--- src/rtl/frame_sequencer.sv ---
// Per-instruction stage sequencer: walks fetch/decode/execute/memory/writeback stages,
// drives frame-field write enables from a per-field stage mask, and faults on stuck memory waits.
module frame_sequencer #(
    parameter int                        NUM_FIELDS  = 4,
    parameter logic [NUM_FIELDS*7-1:0]   STAGE_MAP   = {7'h02, 7'h30, 7'h08, 7'h04},
    parameter int                        MEM_TIMEOUT = 15,
    parameter int                        CNT_W       = 32
) (
    input  logic                  clk,
    input  logic                  reset_n,
    input  logic                  run,
    input  logic                  halt_req,
    input  logic                  mem_ack,
    input  logic                  mem_valid,
    input  logic                  is_load,
    input  logic                  is_store,
    input  logic                  exec_stall,
    output logic [6:0]            state_onehot,
    output logic [NUM_FIELDS-1:0] field_we,
    output logic                  mem_req,
    output logic                  mem_is_data,
    output logic                  halted,
    output logic                  fault,
    output logic [CNT_W-1:0]      retired_count
);

    localparam int WAIT_W = (MEM_TIMEOUT > 0) ? $clog2(MEM_TIMEOUT + 1) : 1;

    // Stage bit positions, matching the STAGE_MAP field layout.
    localparam int B_FREQ   = 0;
    localparam int B_FRECV  = 1;
    localparam int B_DECODE = 2;
    localparam int B_SETUP  = 3;
    localparam int B_EXEC   = 4;
    localparam int B_MEMRD  = 5;
    localparam int B_WB     = 6;

    typedef enum logic [3:0] {
        S_IDLE, S_FREQ, S_FRECV, S_DECODE, S_SETUP,
        S_EXEC, S_MEMACC, S_WB, S_HALTED, S_FAULT
    } state_e;

    state_e              state_q, state_d;
    logic                ld_q, ld_d;
    logic                st_q, st_d;
    logic                acked_q, acked_d;
    logic [WAIT_W-1:0]   wait_cnt_q, wait_cnt_d;
    logic [CNT_W-1:0]    retired_q, retired_d;

    logic [6:0]          stage_oh;
    logic [6:0]          stage_qual;
    logic                wait_expired;
    logic                mem_exit;

    // True when one more unsatisfied wait cycle reaches the timeout.
    assign wait_expired = (MEM_TIMEOUT != 0) && ((int'(wait_cnt_q) + 1) >= MEM_TIMEOUT);

    always_comb begin
        state_d     = state_q;
        ld_d        = ld_q;
        st_d        = st_q;
        acked_d     = acked_q;
        wait_cnt_d  = wait_cnt_q;
        retired_d   = retired_q;
        stage_oh    = '0;
        stage_qual  = '0;
        mem_req     = 1'b0;
        mem_is_data = 1'b0;
        mem_exit    = 1'b0;

        unique case (state_q)
            S_IDLE: begin
                if (run) begin
                    state_d    = S_FREQ;
                    wait_cnt_d = '0;
                end
            end
            S_FREQ: begin
                stage_oh[B_FREQ]   = 1'b1;
                stage_qual[B_FREQ] = mem_ack;
                mem_req            = 1'b1;
                if (mem_ack) begin
                    state_d    = S_FRECV;
                    wait_cnt_d = '0;
                end else if (wait_expired) begin
                    state_d = S_FAULT;
                end else begin
                    wait_cnt_d = wait_cnt_q + 1'b1;
                end
            end
            S_FRECV: begin
                stage_oh[B_FRECV]   = 1'b1;
                stage_qual[B_FRECV] = mem_valid;
                if (mem_valid) begin
                    state_d = S_DECODE;
                end else if (wait_expired) begin
                    state_d = S_FAULT;
                end else begin
                    wait_cnt_d = wait_cnt_q + 1'b1;
                end
            end
            S_DECODE: begin
                stage_oh[B_DECODE]   = 1'b1;
                stage_qual[B_DECODE] = 1'b1;
                // A load+store encoding resolves to a load.
                ld_d    = is_load;
                st_d    = is_store & ~is_load;
                state_d = S_SETUP;
            end
            S_SETUP: begin
                stage_oh[B_SETUP]   = 1'b1;
                stage_qual[B_SETUP] = 1'b1;
                state_d             = S_EXEC;
            end
            S_EXEC: begin
                stage_oh[B_EXEC]   = 1'b1;
                stage_qual[B_EXEC] = ~exec_stall;
                if (!exec_stall) begin
                    if (ld_q || st_q) begin
                        state_d    = S_MEMACC;
                        wait_cnt_d = '0;
                        acked_d    = 1'b0;
                    end else begin
                        state_d = S_WB;
                    end
                end
            end
            S_MEMACC: begin
                stage_oh[B_MEMRD]   = 1'b1;
                stage_qual[B_MEMRD] = ld_q & mem_valid;
                mem_req             = ~acked_q;
                mem_is_data         = 1'b1;
                if (mem_ack) acked_d = 1'b1;
                // Stores complete on acceptance; loads wait for returned data.
                mem_exit = st_q ? mem_ack : mem_valid;
                if (mem_exit) begin
                    state_d = S_WB;
                end else if (wait_expired) begin
                    state_d = S_FAULT;
                end else begin
                    wait_cnt_d = wait_cnt_q + 1'b1;
                end
            end
            S_WB: begin
                stage_oh[B_WB]   = 1'b1;
                stage_qual[B_WB] = 1'b1;
                retired_d        = retired_q + 1'b1;
                if (halt_req) begin
                    state_d = S_HALTED;
                end else if (!run) begin
                    state_d = S_IDLE;
                end else begin
                    state_d    = S_FREQ;
                    wait_cnt_d = '0;
                end
            end
            S_HALTED: begin
                if (!halt_req && run) begin
                    state_d    = S_FREQ;
                    wait_cnt_d = '0;
                end
            end
            S_FAULT: begin
                state_d = S_FAULT;
            end
            default: begin
                state_d = S_IDLE;
            end
        endcase
    end

    always_ff @(posedge clk or negedge reset_n) begin
        if (!reset_n) begin
            state_q    <= S_IDLE;
            ld_q       <= 1'b0;
            st_q       <= 1'b0;
            acked_q    <= 1'b0;
            wait_cnt_q <= '0;
            retired_q  <= '0;
        end else begin
            state_q    <= state_d;
            ld_q       <= ld_d;
            st_q       <= st_d;
            acked_q    <= acked_d;
            wait_cnt_q <= wait_cnt_d;
            retired_q  <= retired_d;
        end
    end

    for (genvar gi = 0; gi < NUM_FIELDS; gi++) begin : g_field_we
        assign field_we[gi] = |(STAGE_MAP[gi*7 +: 7] & stage_qual);
    end

    assign state_onehot  = stage_oh;
    assign halted        = (state_q == S_HALTED);
    assign fault         = (state_q == S_FAULT);
    assign retired_count = retired_q;

endmodule

--- config.mk ---
export PLATFORM = ihp-sg13g2
export DESIGN_NAME = frame_sequencer
export DESIGN_NICKNAME = d
export VERILOG_FILES = /design/src/rtl/frame_sequencer.sv
export SDC_FILE = /design/constraint.sdc
export NUM_CORES = 1
export LEC_CHECK = 0
export ABC_CLOCK_PERIOD_IN_PS = 1200
export BUFFER_PORTS_ARGS = -buffer_cell sg13g2_buf_2
export CORE_ASPECT_RATIO = 1.25
export CORE_UTILIZATION = 49
export CTS_CLUSTER_DIAMETER = 120
export DETAILED_ROUTE_END_ITERATION = 10
export GPL_TIMING_DRIVEN = 0
export PLACE_DENSITY_LB_ADDON = 0.2
export SKIP_CTS_REPAIR_TIMING = 1
export SKIP_LAST_GASP = 1
export SYNTH_ARGS = -nofsm -noshare
export SYNTH_HDL_FRONTEND = slang
export SYNTH_SLANG_ARGS = --single-unit
--- constraint.sdc ---
create_clock -name clk -period 1.2 [get_ports clk]
set_input_delay 0.12 -clock clk [delete_from_list [all_inputs] [get_ports clk]]
set_output_delay 0.12 -clock clk [all_outputs]
set_load 0.03 [all_outputs]
==> impl_metrics.csv, run 1 <==
group,metric,value,unit
logic_synthesis,ys_warn_count,1,
clock_tree,cts_tree,"done",
sta,layout_worst_path_cycle_share,107,%
critical_path,worst_setup_path_end_kind,"register",
detailed_routing,drt-total-wl,8530,µm
logic_synthesis,synth.area.top_cells,"sg13g2_dfrbpq_1 52%, sg13g2_xnor2_1 7.8%, sg13g2_nand2_1 4.4%",
critical_path,critical-path-top-cell-by-count,"sg13g2_buf_1",
critical_path,max_stage_delay,0.20,ns
floorplan,row_count,26,
placed_design,placedInstanceArea,0.00469,mm²
floorplan,die_h,137,µm
layout,area_growth,32.8,%
critical_path,top_delay_family_on_crit_path,"simple AND/OR/NAND/NOR gates",
critical_path,worstPathArrival,1.39,ns
detailed_routing,post_drt_via_cell_ratio,5.80,
placed_design,place_congestion,0.499,
global_route,grt_max_degree,9,
global_route,initial_antenna_violation_count,0,
global_route,number_of_global_route_vias_before_repair,1965,
placed_design,number_of_i_o_port_buffers,55,
clock_tree,cts_buf_count,9,
floorplan,core_area,0.00797,mm²
sta,report.final.slew_viol_count,0,
sta,report.final.hold_viol_count,0,
detailed_routing,total_via_count_in_the_routed_design,2075,
global_route,first_pass_grt_wire_length,12700,µm
logic_synthesis,synth_fp_nets,244,
sta,maxSlewHeadroom,89.7,%
floorplan,design.die.area,0.0160,mm²
sta,finalSetupViolations,20,
layout,final_net_count,362,
critical_path,worst-endpoint-required,1.31,ns
layout,layout.filler_cells,403,
detailed_routing,wl_metal3,3520,µm
detailed_routing,wl_metal2,4600,µm
clock_tree,root_buffer,"sg13g2_buf_4",
layout,finish.instance_area,0.00542,mm²
logic_synthesis,syn-cell-area,0.00408,mm²
sta,post-route-min-period,1.28,ns
detailed_routing,route.metal4.wl,400,µm
detailed_routing,antenna_violating_nets_post_route,0,
critical_path,critical-path-slowest-cell,"sg13g2_dfrbpq_2",
logic_synthesis,synth.avg_cell_area,17.4,µm²
detailed_routing,detail_route.wl_per_cell,23.8,µm
logic_synthesis,postSynthCellCount,235,
clock_tree,cts_buffer_depth,2,
run_status,violations,"negative setup slack",
global_route,grt_overflow,0,
power_and_ir_drop,total_leakage_power,191,nW
power_and_ir_drop,power.ir.vdd_worst,10.7,mV
floorplan,n_tap_cell,0,
run_status,run_status,"finished, violations left",
detailed_routing,drtPass1Iterations,7,
layout,utilization,67.9,%
logic_synthesis,yosysSeqAreaShare,51.6,%
layout,n_antenna_cell,0,
logic_synthesis,yosysUniqueCellTypes,29,
critical_path,crit_path_max_fanout,6,
min_path,hold_path.class,"in2async",
layout,drive_above_1_share,34.9,%
job,max_cap_violations,0,
clock_tree,cts_htree_levels,3,
clock_tree,clock-sinks,43,
power_and_ir_drop,power,4.30,mW
floorplan,io_pins,56,
logic_synthesis,synth_top_cell_by_area,"sg13g2_dfrbpq_1",
logic_synthesis,yosys.area.top_type_share,51.6,%
critical_path,setup.worst_path.start_class,"register",
critical_path,critPathKind,"reg2reg",
floorplan,start_util,51.2,%
detailed_routing,post-route-drc-count,0,
sta,max_freq,779,MHz
critical_path,worstPathCellList,"nand4_1, buf_1, or2_1, nor4_2, buf_2, buf_1, nand2_2, xnor2_1",
sta,finalClockSkew,0.00783,ns
critical_path,critical_path_buf_inv_count,3,
detailed_routing,drt_iter0_markers,124,
logic_synthesis,postSynth.topFlopCell,"sg13g2_dfrbpq_1",
clock_tree,clk-insertion-delay-late,0.23,ns
sta,fin_ws,-0.0837,ns
sta,max_fanout_violation_count,0,
power_and_ir_drop,power-per-cell-area,793,mW/mm²
placed_design,detailedPlacementHpwl,6120,µm
clock_tree,clkSlewWorstSetupHoldPaths,0.04,ns
logic_synthesis,ys_ff_latch,43,
floorplan,floorplan.die.width,117,µm
global_route,grt_use_total,6.99,%
sta,grt_setup_unrepaired,"true",
sta,tightest_slew,0.259,ns
==> path summary, 6_finish.rpt <==
kind	cells past startpoint	start	endpoint	slack, ns
hold / removal	1	reset_n	retired_count[9]	0.08
setup reg to reg	8	retired_count[5]	retired_count[29]	-0.08
setup / recovery	8	retired_count[5]	retired_count[29]	-0.08
max in group asynchronous	4	reset_n	retired_count[20]	0.29
min in group clk	2	is_load	ld_q	0.09
hold reg to reg	1	retired_count[21]	retired_count[21]	0.29
==> sequential cells by signal, indices dropped and copies added, names as in the netlist <==
signal         flops
ld_q               1
wait_cnt_q         4
state_q            4
acked_q            1
retired_count     32
st_q               1
==> worst reg2reg max path, delay by kind of cell, from the launching register on <==
kind / cells / stage delay (ns)
flops: 1 / 0.20
simple gates: 4 / 0.53
buf+inv: 3 / 0.35
xor+xnor: 1 / 0.09
==> placed cells by master, fill, tap and decap left out <==
cell and n:
sg13g2_nor2b_1 6, sg13g2_nor4_2 4, sg13g2_buf_1 47, sg13g2_nand3b_1 3
sg13g2_a21o_1 5, sg13g2_nand4_1 7, sg13g2_buf_4 14, sg13g2_or3_1 3
sg13g2_inv_1 15, sg13g2_buf_16 1, sg13g2_nor3_2 6, sg13g2_nor2b_2 3
sg13g2_a221oi_1 4, sg13g2_or4_1 2, sg13g2_nand2_2 6, sg13g2_buf_8 3
sg13g2_xor2_1 10, sg13g2_and2_2 1, sg13g2_buf_2 61, sg13g2_dfrbpq_2 18
sg13g2_nand3_1 12, sg13g2_xnor2_1 22, sg13g2_and3_1 4, sg13g2_and4_1 1
sg13g2_or2_1 4, sg13g2_a21oi_2 1, sg13g2_and2_1 5, sg13g2_mux2_1 3
sg13g2_nor2_1 11, sg13g2_nand2b_1 3, sg13g2_nor4_1 1, sg13g2_a21oi_1 4
sg13g2_o21ai_1 9, sg13g2_nand2_1 19, sg13g2_nor2_2 6, sg13g2_a22oi_1 5
sg13g2_nor3_1 3, sg13g2_nand2b_2 1, sg13g2_dfrbpq_1 25
==> logic make-up (layout without fill, tap and decap cells) <==
family | Yosys count | after routing | share of synthesized area, %
simple gates | 111 | 111 | 25.3
buf+inv | 18 | 141 | 2.94
xor+xnor | 32 | 32 | 11.4
mux | 3 | 3 | 1.33
flops | 43 | 43 | 51.6
compound gates | 28 | 28 | 7.42
==> stage by stage <==
| step | instances | hold slack, ns | TNS (ns) | setup WS [ns] |
|---|---|---|---|---|
| floorplan | 235 | 0.217 | -0.0296 | -0.0112 |
| global placement | 290 | 0.272 | -1.10 | -0.138 |
| detailed placement | 301 | 0.274 | -3.97 | -0.268 |
| CTS | 317 | 0.0817 | -6.59 | -0.297 |
| global route | 358 | 0.0672 | -2.96 | -0.170 |
| finish | 358 | 0.0815 | -0.770 | -0.0837 |
==> routing by layer <==
| layer | global-route usage [%] | vias up | part of all wire (%) |
|---|---|---|---|
| Metal5 | 0 | - | 0 |
| Metal3 | 10.2 | 67 | 41 |
| Metal2 | 18.8 | 927 | 54 |
| Metal1 | - | 1081 | - |
| Metal4 | 0 | 0 | 4.7 |
==> area by class of cell <==
class	instances	area [µm²]	area share [%]
Buffer	8	70.8	1.31
Multi-Input combinational cell	174	1980	36.6
Sequential cell	43	2140	39.5
Timing Repair Buffer	107	998	18.4
Clock buffer	11	145	2.68
Clock inverter	5	27.2	0.503
Inverter	10	54.4	1.01
==> Yosys cell counts (all sizes together), types with 4 or more instances <==
master	count
xor2	10
buf	8
or2	4
nor2b	9
a21o	5
xnor2	22
nand2	25
nand2b	4
a22oi	5
dfrbpq	43
and2	6
a21oi	5
and3	4
a221oi	4
o21ai	9
nor2	17
nand3	12
nor3	9
nand4	7
inv	10
nor4	5
==> power by group <==
| group | internal [mW] | total (mW) | switching [mW] |
|---|---|---|---|
| Clock | 0.307 | 0.634 | 0.327 |
| Sequential | 2.18 | 2.28 | 0.102 |
| Combinational | 0.629 | 1.38 | 0.753 |
| Total | 3.11 | 4.30 | 1.18 |
Power figures use the tool's default switching activity.
==> run 2, diff against run 1 <==
- REMOVE_ABC_BUFFERS: default -> 1
==> run 2 against run 1 <==
  * The run still ends with negative setup slack unresolved
  * Maximum frequency shrank 4.0%
  * Count of clock-buffer cells in the layout shrank 2
  * Sequential power is essentially flat
  * Worst setup slack lost 0.054 ns
  * Global-route usage shrank 0.42 points
  * Highest routed layer unchanged
  * Sequential share of layout area shrank 0.95 points
  * Critical path depth is the same
  * Total power grew 5.3%
  * Largest power group unchanged
  * Cell count grew 0.84%
  * Largest cell class unchanged
==> impl_metrics.csv, run 2 (synthesized netlist as in run 1, its figures left out) <==
group,metric,value,unit
floorplan,row_count,26,
critical_path,worstPathCellList,"buf_8, nor2b_2, nand4_1, buf_4, buf_1, nor3_2, and3_1, xor2_1",
clock_tree,cts_buffer_depth,2,
global_route,grt_use_total,6.57,%
floorplan,start_util,51.2,%
sta,tightest_slew,0.246,ns
layout,layout.cells.non_filler,361,
detailed_routing,drt-total-wl,8920,µm
layout,final_net_count,367,
critical_path,critical_path_buf_inv_count,3,
floorplan,io_pins,56,
floorplan,core_area,0.00797,mm²
critical_path,top_delay_family_on_crit_path,"simple AND/OR/NAND/NOR gates",
sta,max_fanout_violation_count,0,
placed_design,place_ws,-0.430,ns
detailed_routing,detail_route.wl_per_cell,24.7,µm
power_and_ir_drop,total_leakage_power,193,nW
detailed_routing,post_drt_via_cell_ratio,5.97,
global_route,number_of_global_route_vias_before_repair,1913,
floorplan,floorplan.die.width,117,µm
min_path,hold_path.class,"in2reg",
sta,post-route-min-period,1.34,ns
placed_design,number_of_i_o_port_buffers,55,
layout,most-common-layout-cells,"58 x sg13g2_buf_2, 51 x sg13g2_buf_1, 36 x sg13g2_dfrbpq_1, 22 x sg13g2_xnor2_1, 19 x sg13g2_nand2_1",
critical_path,worstPathArrival,1.44,ns
global_route,initial_antenna_violation_count,0,
sta,grt_setup_unrepaired,"true",
sta,maxSlewHeadroom,90.2,%
detailed_routing,post-route-drc-count,0,
placed_design,detailedPlacementHpwl,5870,µm
clock_tree,root_buffer,"sg13g2_buf_4",
run_status,run_status,"finished, violations left",
detailed_routing,drtPass1Iterations,4,
placed_design,post_place_cells,298,
detailed_routing,drt_iter0_markers,180,
global_route,grt_overflow,0,
critical_path,critical-path-slowest-cell,"sg13g2_dfrbpq_2",
power_and_ir_drop,power-per-cell-area,823,mW/mm²
sta,finalSetupViolations,29,
placed_design,place_congestion,0.496,
run_status,violations,"negative setup slack",
layout,n_antenna_cell,0,
sta,fin_ws,-0.138,ns
critical_path,worst_setup_path_end_kind,"register",
critical_path,max_stage_delay,0.20,ns
critical_path,crit_path_max_fanout,8,
sta,report.final.slew_viol_count,0,
clock_tree,clkSlewWorstSetupHoldPaths,0.05,ns
detailed_routing,total_via_count_in_the_routed_design,2156,
global_route,first_pass_grt_wire_length,12000,µm
detailed_routing,wl_metal2,4830,µm
power_and_ir_drop,power.ir.vdd_worst,11.6,mV
sta,max_freq,748,MHz
layout,drive_above_1_share,31.9,%
sta,finalClockSkew,0.00578,ns
clock_tree,cts_htree_levels,3,
critical_path,critPathKind,"reg2reg",
placed_design,placedInstanceArea,0.00463,mm²
job,max_cap_violations,0,
clock_tree,clk-insertion-delay-late,0.22,ns
clock_tree,cts_buf_count,9,
critical_path,setup.worst_path.start_class,"register",
floorplan,design.die.area,0.0160,mm²
critical_path,worst-endpoint-required,1.30,ns
clock_tree,clock-sinks,43,
sta,report.final.hold_viol_count,0,
sta,layout_worst_path_cycle_share,111,%
layout,area_growth,34.8,%
detailed_routing,antenna_violating_nets_post_route,0,
clock_tree,cts_tree,"done",
detailed_routing,route.metal4.wl,724,µm
detailed_routing,wl_metal3,3370,µm
global_route,grt_max_degree,9,
layout,finish.instance_area,0.00550,mm²
layout,largest_register_ff_count,32,
layout,most_frequent_standard_cell_in_the_layout_excluding_fill_and_tap_cells,"sg13g2_buf_2",
floorplan,n_tap_cell,0,
floorplan,die_h,137,µm
==> run 2: routing by layer <==
layer   vias to the layer above  part of all wire [%]  global-route usage, %
Metal1                     1096                     -                      -
Metal2                      940                    54                   17.9
Metal3                      120                    38                   9.35
Metal4                        0                   8.1                  0.176
Metal5                        -                     0                      0
==> run 2: area by class of cell <==
type	instances	area [µm²]
Clock buffer	9	131
Clock inverter	5	27.2
Fill cell	371	2470
Inverter	10	54.4
Multi-Input combinational cell	174	2000
Sequential cell	43	2120
Timing Repair Buffer	120	1170
==> run 2: stage by stage <==
stage / hold WS, ns / util [%] / setup TNS [ns] / power [mW]
finish: 0.0922 / 69.0 / -2.36 / 4.52
global route: 0.0856 / 69.0 / -5.54 / 4.71
CTS: 0.0869 / 60.0 / -12.70 / 3.94
detailed placement: 0.279 / 58.1 / -9.90 / 3.34
global placement: 0.270 / 56.6 / -14.33 / 3.28
floorplan: 0.217 / - / -6.39 / 2.99
==> run 2: final timing paths <==
path	startpoint	endpoint	slack, ns	cells after the start
setup / recovery	state_q[2]	retired_count[17]	-0.14	8
hold / removal	is_load	ld_q	0.09	2
setup reg to reg	state_q[2]	retired_count[17]	-0.14	8
hold reg to reg	retired_count[31]	retired_count[31]	0.28	1
max in group asynchronous	reset_n	retired_count[15]	0.15	5
min in group asynchronous	reset_n	retired_count[7]	0.38	3
==> run 2: power breakdown <==
| part | internal, mW | switching (mW) |
|---|---|---|
| sequential | 2.18 | 0.0965 |
| combinational | 0.806 | 0.837 |
| clock | 0.288 | 0.319 |
==> run 3, diff against run 2 <==
- ABC_CLOCK_PERIOD_IN_PS: 1200 -> default
- CORE_UTILIZATION: 49 -> 50
- clock period: 1.2 -> 1.3 ns (I/O delays scaled with it)
==> run 3 against run 2 <==
  * The run still ends with negative setup slack unresolved
  * Critical path depth decreased by 3
  * Sequential cell count did not move
  * Worst hold slack improved by 0.0082 ns
  * Clock power fell by 8.6%
  * Count of clock-buffer cells in the layout stayed put
  * First-iteration DRC count is 34% lower
  * Critical path type unchanged
  * Wire length decreased by 11%
  * Via count is 7.8% lower
  * Utilization is 1.8 points lower
  * Register-to-register slack improved by 0.13 ns
  * Cell count shrank 1.9%
==> impl_metrics.csv, run 3 (synthesized netlist as in run 1, its figures left out) <==
group,metric,value,unit
clock_tree,cts_tree,"done",
detailed_routing,drt-total-wl,7960,µm
power_and_ir_drop,power-per-cell-area,739,mW/mm²
floorplan,floorplan.die.width,116,µm
layout,layout.filler_cells,406,
layout,multi_input_area,0.00193,mm²
sta,grt_setup_unrepaired,"true",
detailed_routing,drtPass1Iterations,4,
sta,report.final.hold_viol_count,0,
layout,most_frequent_standard_cell_in_the_layout_excluding_fill_and_tap_cells,"sg13g2_buf_2",
global_route,first_pass_grt_wire_length,11900,µm
floorplan,core_area,0.00788,mm²
layout,most-common-layout-cells,"62 x sg13g2_buf_2, 46 x sg13g2_buf_1, 32 x sg13g2_dfrbpq_1, 22 x sg13g2_xnor2_1, 21 x sg13g2_nand2_1",
global_route,grt_max_degree,9,
layout,drive_above_1_share,30.2,%
clock_tree,cts_htree_levels,3,
run_status,run_status,"finished, violations left",
sta,post-route-min-period,1.30,ns
run_status,violations,"negative setup slack",
sta,maxSlewHeadroom,88.0,%
layout,ff_latch_area,0.00213,mm²
floorplan,io_pins,56,
clock_tree,clkSlewWorstSetupHoldPaths,0.04,ns
sta,report.final.slew_viol_count,0,
detailed_routing,post-route-drc-count,0,
placed_design,post_place_cells,297,
layout,final_net_count,360,
critical_path,worst_setup_path_end_kind,"register",
sta,max_freq,767,MHz
clock_tree,cts_buffer_depth,2,
power_and_ir_drop,power,3.90,mW
layout,utilization,67.1,%
floorplan,design.die.area,0.0157,mm²
critical_path,setup.worst_path.start_class,"register",
placed_design,number_of_i_o_port_buffers,55,
critical_path,worst-endpoint-required,1.40,ns
power_and_ir_drop,total_leakage_power,192,nW
clock_tree,cts_buf_count,9,
placed_design,place_congestion,0.505,
detailed_routing,post_drt_via_cell_ratio,5.61,
global_route,number_of_global_route_vias_before_repair,1864,
sta,fin_ws,-0.00324,ns
sta,layout_worst_path_cycle_share,100,%
global_route,initial_antenna_violation_count,0,
clock_tree,clock-sinks,43,
detailed_routing,detail_route.wl_per_cell,22.5,µm
placed_design,detailedPlacementHpwl,5890,µm
clock_tree,clk-insertion-delay-late,0.23,ns
layout,largest_register_ff_count,32,
detailed_routing,antenna_violating_nets_post_route,0,
job,max_cap_violations,0,
floorplan,die_h,136,µm
critical_path,setup.reg_to_reg.worst_slack,-0.003,ns
critical_path,crit_path_max_fanout,6,
sta,finalSetupViolations,1,
layout,area_growth,29.6,%
sta,max_fanout_violation_count,0,
sta,finalClockSkew,0.00573,ns
floorplan,row_count,26,
global_route,grt_use_total,6.80,%
global_route,grt_overflow,0,
power_and_ir_drop,power.ir.vdd_worst,8.50,mV
detailed_routing,drt_iter0_markers,118,
critical_path,critPathKind,"reg2reg",
detailed_routing,total_via_count_in_the_routed_design,1987,
critical_path,worstPathArrival,1.40,ns
floorplan,start_util,51.8,%
min_path,hold_path.class,"in2reg",
sta,fin_tns_setup,-0.00324,ns
layout,layout.cells.non_filler,354,
clock_tree,root_buffer,"sg13g2_buf_4",
sta,tightest_slew,0.302,ns
floorplan,n_tap_cell,0,
layout,n_antenna_cell,0,
## run 3: changes by cell type in the layout (fill, tap and decap cells not counted), moves of 3 or more
cell / change
sg13g2_dfrbpq_1: -4
sg13g2_buf_8: -7
sg13g2_buf_2: +4
sg13g2_nor4_2: -3
sg13g2_buf_1: -5
sg13g2_nor4_1: +3
sg13g2_dfrbpq_2: +4
## run 3: final timing paths
kind                                    from           endpoint  cells past startpoint
max                        retired_count[18]  retired_count[28]                      5
min in group asynchronous            reset_n      wait_cnt_q[3]                      2
max in group asynchronous            reset_n   retired_count[3]                      4
max reg2reg                retired_count[18]  retired_count[28]                      5
min                                  is_load               ld_q                      2
min reg2reg                retired_count[31]  retired_count[31]                      1
## run 3: power by group
group / internal (mW) / switching [mW] / total (mW)
logic: 0.591 / 0.664 / 1.26
registers: 2.01 / 0.0836 / 2.09
clock network: 0.266 / 0.290 / 0.555
total: 2.87 / 1.04 / 3.90
## run 3: metal layers
metal   wire (µm)  global-route usage [%]
Metal5          0                       0
Metal4        153                       0
Metal2       4590                    19.3
Metal3       3210                    9.44
## run 3: final cells by class
cell class / instances / area share, %
timing repair buffer: 113 / 19.3
sequential: 43 / 40.2
inverter: 10 / 1.03
clock inverter: 5 / 0.515
clock buffer: 9 / 2.47
multi-input combinational: 174 / 36.5
## run 3: worst max-delay path, stage by stage (launching register included)
cell             delay, ns
sg13g2_dfrbpq_2       0.23
sg13g2_nand4_1        0.15
sg13g2_or4_1          0.27
sg13g2_nor4_2         0.22
sg13g2_nand4_1        0.17
sg13g2_xnor2_1        0.14
## run 3: per-stage QoR
stage | hold WS [ns] | cell area [µm²] | setup WS [ns]
6_report | 0.100 | 5290 | -0.00324
5_1_grt | 0.0783 | 5290 | -0.113
4_1_cts | 0.0938 | 4780 | -0.302
3_5_place_dp | 0.276 | 4620 | -0.293
3_3_place_gp | 0.270 | 4510 | -0.504
2_1_floorplan | 0.227 | 4010 | -0.211
